===== src/rtl/cpu_pkg.sv =====
// Shared constants for the decode-side register scoreboard.
package cpu_pkg;

  localparam int unsigned ADDR_W_DEF = 4;
  localparam int unsigned CNT_W_DEF  = 2;
  localparam int unsigned NREG       = 1 << ADDR_W_DEF;
  localparam int unsigned PC_ADDR    = NREG - 1;

  // Issue-control FSM encoding
  localparam logic [1:0] ST_RUN     = 2'd0;
  localparam logic [1:0] ST_WAIT_BR = 2'd1;
  localparam logic [1:0] ST_FLUSH   = 2'd2;

endpackage


===== src/rtl/reg_scoreboard_sb_counter.sv =====
// One pending-writeback counter: counts issued writes minus retired writebacks.
module sb_counter
  import cpu_pkg::*;
#(
  parameter int unsigned CNT_WIDTH = CNT_W_DEF
) (
  input  logic clk,
  input  logic rst_n,
  input  logic inc,
  input  logic wb_hit,
  output logic busy_c,
  output logic full_c,
  output logic underflow_c
);

  localparam logic [CNT_WIDTH-1:0] CNT_MAX = '1;

  logic [CNT_WIDTH-1:0] cnt;
  logic                 dec;

  assign busy_c      = (cnt != '0);
  assign full_c      = (cnt == CNT_MAX);
  assign dec         = wb_hit && busy_c;
  // A writeback with nothing outstanding is an upstream protocol error
  assign underflow_c = wb_hit && !busy_c;

  always_ff @(posedge clk) begin
    if (!rst_n) begin
      cnt <= '0;
    end else if (inc && !dec && !full_c) begin
      cnt <= cnt + CNT_WIDTH'(1);
    end else if (dec && !inc) begin
      cnt <= cnt - CNT_WIDTH'(1);
    end
  end

endmodule


===== src/rtl/reg_scoreboard.sv =====
// Issue/hazard controller between decode and the register file: RAW/WAW stalls
// plus branch wait and fixed-length flush sequencing.
module reg_scoreboard
  import cpu_pkg::*;
#(
  parameter int unsigned ADDR_WIDTH   = ADDR_W_DEF,
  parameter int unsigned CNT_WIDTH    = CNT_W_DEF,
  parameter int unsigned FLUSH_CYCLES = 2
) (
  input  logic                         clk,
  input  logic                         rst_n,
  input  logic                         id_valid,
  output logic                         id_ready,
  input  logic [ADDR_WIDTH-1:0]        id_rs1,
  input  logic [ADDR_WIDTH-1:0]        id_rs2,
  input  logic                         id_rs1_used,
  input  logic                         id_rs2_used,
  input  logic [ADDR_WIDTH-1:0]        id_rd,
  input  logic                         id_rd_we,
  input  logic                         id_is_branch,
  input  logic                         br_resolve,
  input  logic                         wb_valid,
  input  logic [ADDR_WIDTH-1:0]        wb_addr,
  output logic                         issue,
  output logic                         flush,
  output logic [(1<<ADDR_WIDTH)-1:0]   busy_mask,
  output logic [15:0]                  stall_cnt,
  output logic                         wb_err
);

  localparam int unsigned             NR    = 1 << ADDR_WIDTH;
  localparam logic [ADDR_WIDTH-1:0]   PC    = ADDR_WIDTH'(NR - 1);
  localparam int unsigned             FCW   = 4;

  logic [NR-1:0]  full;
  logic [NR-1:0]  under;
  logic [NR-1:0]  inc_vec;
  logic [NR-1:0]  hit_vec;
  logic           raw;
  logic           waw;
  logic [1:0]     state;
  logic [1:0]     state_nx;
  logic [FCW-1:0] fcnt;
  logic [FCW-1:0] fcnt_nx;

  for (genvar i = 0; i < NR; i++) begin : g_cnt
    assign inc_vec[i] = issue && id_rd_we && (id_rd == ADDR_WIDTH'(i));
    assign hit_vec[i] = wb_valid && (wb_addr == ADDR_WIDTH'(i));

    sb_counter #(.CNT_WIDTH(CNT_WIDTH)) u_cnt (
      .clk         (clk),
      .rst_n       (rst_n),
      .inc         (inc_vec[i]),
      .wb_hit      (hit_vec[i]),
      .busy_c      (busy_mask[i]),
      .full_c      (full[i]),
      .underflow_c (under[i])
    );
  end

  // PC reads are always current, so r15 never causes a RAW stall
  assign raw = (id_rs1_used && (id_rs1 != PC) && busy_mask[id_rs1]) ||
               (id_rs2_used && (id_rs2 != PC) && busy_mask[id_rs2]);
  assign waw = id_rd_we && full[id_rd];

  assign id_ready = (state == ST_RUN) && !raw && !waw;
  assign issue    = id_valid && id_ready;

  always_ff @(posedge clk) begin
    if (!rst_n) begin
      state <= ST_RUN;
      fcnt  <= '0;
    end else begin
      state <= state_nx;
      fcnt  <= fcnt_nx;
    end
  end

  always_comb begin
    state_nx = state;
    fcnt_nx  = fcnt;
    case (state)
      ST_RUN: begin
        if (issue && (id_is_branch || (id_rd_we && (id_rd == PC)))) begin
          state_nx = ST_WAIT_BR;
        end
      end
      ST_WAIT_BR: begin
        if (br_resolve) begin
          state_nx = ST_FLUSH;
          fcnt_nx  = FCW'(FLUSH_CYCLES);
        end
      end
      ST_FLUSH: begin
        fcnt_nx = fcnt - FCW'(1);
        if (fcnt == FCW'(1)) begin
          state_nx = ST_RUN;
        end
      end
      default: begin
        state_nx = ST_RUN;
        fcnt_nx  = '0;
      end
    endcase
  end

  // Registered status outputs
  always_ff @(posedge clk) begin
    if (!rst_n) begin
      flush     <= 1'b0;
      stall_cnt <= '0;
      wb_err    <= 1'b0;
    end else begin
      flush <= (state_nx == ST_FLUSH);
      if (id_valid && !id_ready && (stall_cnt != 16'hFFFF)) begin
        stall_cnt <= stall_cnt + 16'd1;
      end
      if (|under) begin
        wb_err <= 1'b1;
      end
    end
  end

endmodule


===== config.mk =====
export PLATFORM = asap7
export DESIGN_NAME = reg_scoreboard
export DESIGN_NICKNAME = d
export VERILOG_FILES = /design/src/rtl/cpu_pkg.sv /design/src/rtl/reg_scoreboard_sb_counter.sv /design/src/rtl/reg_scoreboard.sv
export SDC_FILE = /design/constraint.sdc
export NUM_CORES = 1
export LEC_CHECK = 0
export BUFFER_PORTS_ARGS = -buffer_cell BUFx2_ASAP7_75t_R
export CAP_MARGIN = 20
export CORE_MARGIN = 1
export CORE_UTILIZATION = 50
export CORNER = TC
export CTS_CLUSTER_DIAMETER = 15
export DETAILED_ROUTE_END_ITERATION = 10
export GPL_TIMING_DRIVEN = 0
export PLACE_DENSITY_LB_ADDON = 0.05
export SLEW_MARGIN = 15
export SYNTH_ARGS = -nofsm -noshare
export SYNTH_HDL_FRONTEND = slang
export SYNTH_SLANG_ARGS = --single-unit

===== constraint.sdc =====
# times in ps, capacitances in fF
create_clock -name clk -period 414 [get_ports clk]
set_input_delay 20.7 -clock clk [delete_from_list [all_inputs] [get_ports clk]]
set_output_delay 20.7 -clock clk [all_outputs]
set_load 10 [all_outputs]

==> impl_metrics.csv <==
group,metric,value,unit
route,drt_pre_antenna_iters,4,
final_layout,layout-drive-gt1-share,42.7,%
route,wl_m4,127,um
worst_setup_path,cp_max_fo,10,
worst_setup_path,worst-endpoint-arrival,450,ps
yosys,synth_ff_type,"DFFHQNx1",
grt,grt_use_total,10.2,%
yosys,post_synth_instance_area,63.3,um^2
yosys,syn_avg_cell_area,0.115,um^2
yosys,async_reset_ff_share,0,%
route,initialDrtViolationCount,114,
yosys,netlist-cell-type-count,35,
min_path,hold_path_depth,4,
final_layout,multi_input_comb_area,40.0,um^2
yosys,synth.most_common_cell,"INVx1",
worst_setup_path,crit_type,"register to register",
yosys,synth_sequential_area_ratio,25.3,%
worst_setup_path,critical_path_depth,10,
job,cap_viol_max_count,0,
route,route.vias.total,5102,
yosys,synthesis.nets,575,
cts,tritoncts,"built",
final_layout,seq_area,16.0,um^2
cts,cts_sinks,55,
yosys,yosys_warns,1,
worst_setup_path,cp_top_family,"simple AND/OR/NAND/NOR gates",
floorplan,std_cell_rows,41,
placed_design,gp_routability_congestion,0.583,
min_path,holdCritPathClass,"input port to register",
floorplan,die_h,13.2,um
route,ant_nets,0,
power_and_ir_drop,total_leakage_power,75.3,nW
status,status,"complete, no violations",
sta,clock_skew,4.14,ps
sta,period_minus_slack,402,ps
placed_design,port-buffer-count,55,
worst_setup_path,crit_slowest_cell,"DFFHQNx1",
yosys,yosys-top-cells-area,"DFFHQNx1 25%, AND2x2 6.9%, BUFx2 4.8%",
cts,clock_latency_reported_for_the_late_side_of_the_worst_skew_pair,62,ps
route,drt-m2-wl,594,um
cts,clkSlewWorstSetupHoldPaths,33,ps
power_and_ir_drop,power.density,4930,nW/um^2
route,wirelength,1480,um
grt,gr-total-overflow,0,
sta,relative_slew_slack,71.1,%
worst_setup_path,critPathMaxStageDelay,71,ps
final_layout,area_of_all_placed_cells_without_fillers,72.8,um^2
route,residual_drc_count,0,
worst_setup_path,crit_top_cell,"OR4x1",
power_and_ir_drop,worst_ir_drop_vdd,4420,uV
cts,clock_path_buffers,2,
final_layout,fillerInstances,715,
route,via_density_per_instance,7.22,
worst_setup_path,crit_path_end_kind,"register",
floorplan,die_x,13.2,um
sta,fin_setup_tns,0,ps
worst_setup_path,reg2reg_depth,10,
final_layout,fin_util,58.9,%
route,m3_wirelength,717,um
floorplan,initial_utilization,51.1,%
worst_setup_path,critPathLaunchType,"register",
yosys,synth_top_cell_area_share,25.3,%
yosys,netlist_instances,550,
floorplan,floorplan.die_area,176,um^2
grt,first_global_vias,4734,
floorplan,ioPinCount,61,
worst_setup_path,critPathBufInv,2,
sta,period_share,97.1,%
grt,grt_pass1_wl,2310,um
yosys,synth_top_area_cell,"DFFHQNx1",
cts,h-tree-depth,2,
placed_design,dpl.hpwl,1130,um
sta,finalSetupViolations,0,
floorplan,coreArea,124,um^2
sta,maxClockFrequency,2490,MHz
yosys,post_synth_most_frequent_cells,"70 x INVx1, 55 x DFFHQNx1, 50 x AND2x2, 42 x BUFx2, 35 x AND3x1",
yosys,synth-seq-cells,55,
sta,final_hold_viol_count,0,
final_layout,finalNetCount,649,
grt,grt_max_degree,19,
final_layout,num_antenna_cells,0,
cts,cts-buffers-inserted,5,
sta,report.final.slew_viol_count,0,
cts,cts_root_buffer,"BUFx4",
placed_design,placed_cell_area,69.7,um^2
sta,worst_pin_slew,92.4,ps
route,avgRoutedWirePerCell,2.09,um
worst_setup_path,path_cells,"OR4x1 > OR4x1 > OR4x1 > OR3x1 > OAI21x1 > AO21x1 > BUFx6f > BUFx6f > OAI21x1 > AOI21x1",
final_layout,synthToLayoutAreaGrowth,15.1,%
worst_setup_path,worst_ep_required,462,ps
## repair_timing
action / in CTS / in global routing
endpoints found under the hold margin: 2 / 0
endpoints found under the setup margin: 5 / 12
setup buffers: 5 / 4
hold buffers: 3 / 0
resized for setup: 9 / 10
pin swaps: 1 / 2
## layout by cell type, fill, tap and decap left out, types with 11 or more instances in the layout
cell,instances
BUFx2,93
INVx1,70
DFFHQNx1,55
AND2x2,50
AND3x1,35
OR3x1,33
NAND2x1,30
OA211x2,25
AO21x1,22
XNOR2x2,19
AND5x1,17
AND4x1,16
OAI21x1,16
OA21x2,16
NOR2x1,14
BUFx6f,13
NAND3x1,13
BUFx3,12
OR4x1,11
## worst register-to-register path: stages (launching register included)
cell and delay (ps):
DFFHQNx1 71, OR4x1 53, OR4x1 54, OR4x1 56, OR3x1 39, OAI21x1 19, AO21x1 23, BUFx6f 23
BUFx6f 25, OAI21x1 13, AOI21x1 12
## layout make-up
cell class / instances / area share [%]
plain buffers: 52 / 6.39
clock inverters: 1 / 0.480
flip-flops and latches: 55 / 22.0
repair buffers: 67 / 7.13
multi-input cells: 373 / 54.9
inverters: 70 / 4.20
clock buffers: 7 / 1.58
well taps: 82 / 3.28
## final timing paths
| check | startpoint | endpoint | slack [ps] |
|---|---|---|---|
| setup / recovery | stall_cnt[4]$_SDFFE_PN0P_ | stall_cnt[14]$_SDFFE_PN0P_ | 12 |
| setup reg to reg | stall_cnt[4]$_SDFFE_PN0P_ | stall_cnt[14]$_SDFFE_PN0P_ | 12 |
| hold reg to reg | stall_cnt[3]$_SDFFE_PN0P_ | stall_cnt[3]$_SDFFE_PN0P_ | 69 |
| hold / removal | br_resolve | flush$_SDFF_PN0_ | 6 |
## through the flow
step	cells	setup slack, ps	hold slack, ps	total power [W]
final	707	11.8	5.81	0.000359
after global routing	707	-0.755	4.68	0.000369
after CTS	703	2.58	5.03	0.000360
after detailed placement	687	-3.60	66.7	0.000246
after global placement	687	-3.71	66.1	0.000246
after floorplan	550	24.8	39.6	0.000230
## where the power goes
part | switching (W) | internal, W | leakage (nW)
registers | 0.00000235 | 0.000160 | 12.1
clock network | 0.0000570 | 0.0000585 | 1.80
logic | 0.0000472 | 0.0000344 | 61.4
## layer usage
metal / track usage [%] / part of all wire [%] / vias up
M1: - / - / 2047
M2: 24.2 / 40 / 2723
M3: 20.7 / 49 / 281
M4: 2.56 / 8.6 / 51
M5: 2.14 / 2.4 / 0
M6: 0 / 0 / 0
M7: 0 / 0 / -
## registers in the layout, indices dropped and copies added (netlist names)
signal	count
wb_err	1
stall_cnt	16
flush	1
g_cnt.u_cnt.cnt	32
state	1
fcnt	4
## cell families after synthesis
| kind of cell | after synthesis | share of synthesized area, % |
|---|---|---|
| simple gates | 237 | 36.4 |
| flops | 55 | 25.3 |
| compound gates | 111 | 20.2 |
| xor+xnor | 25 | 6.36 |
| buf+inv | 122 | 11.7 |
(Power assumes the default switching activity.)
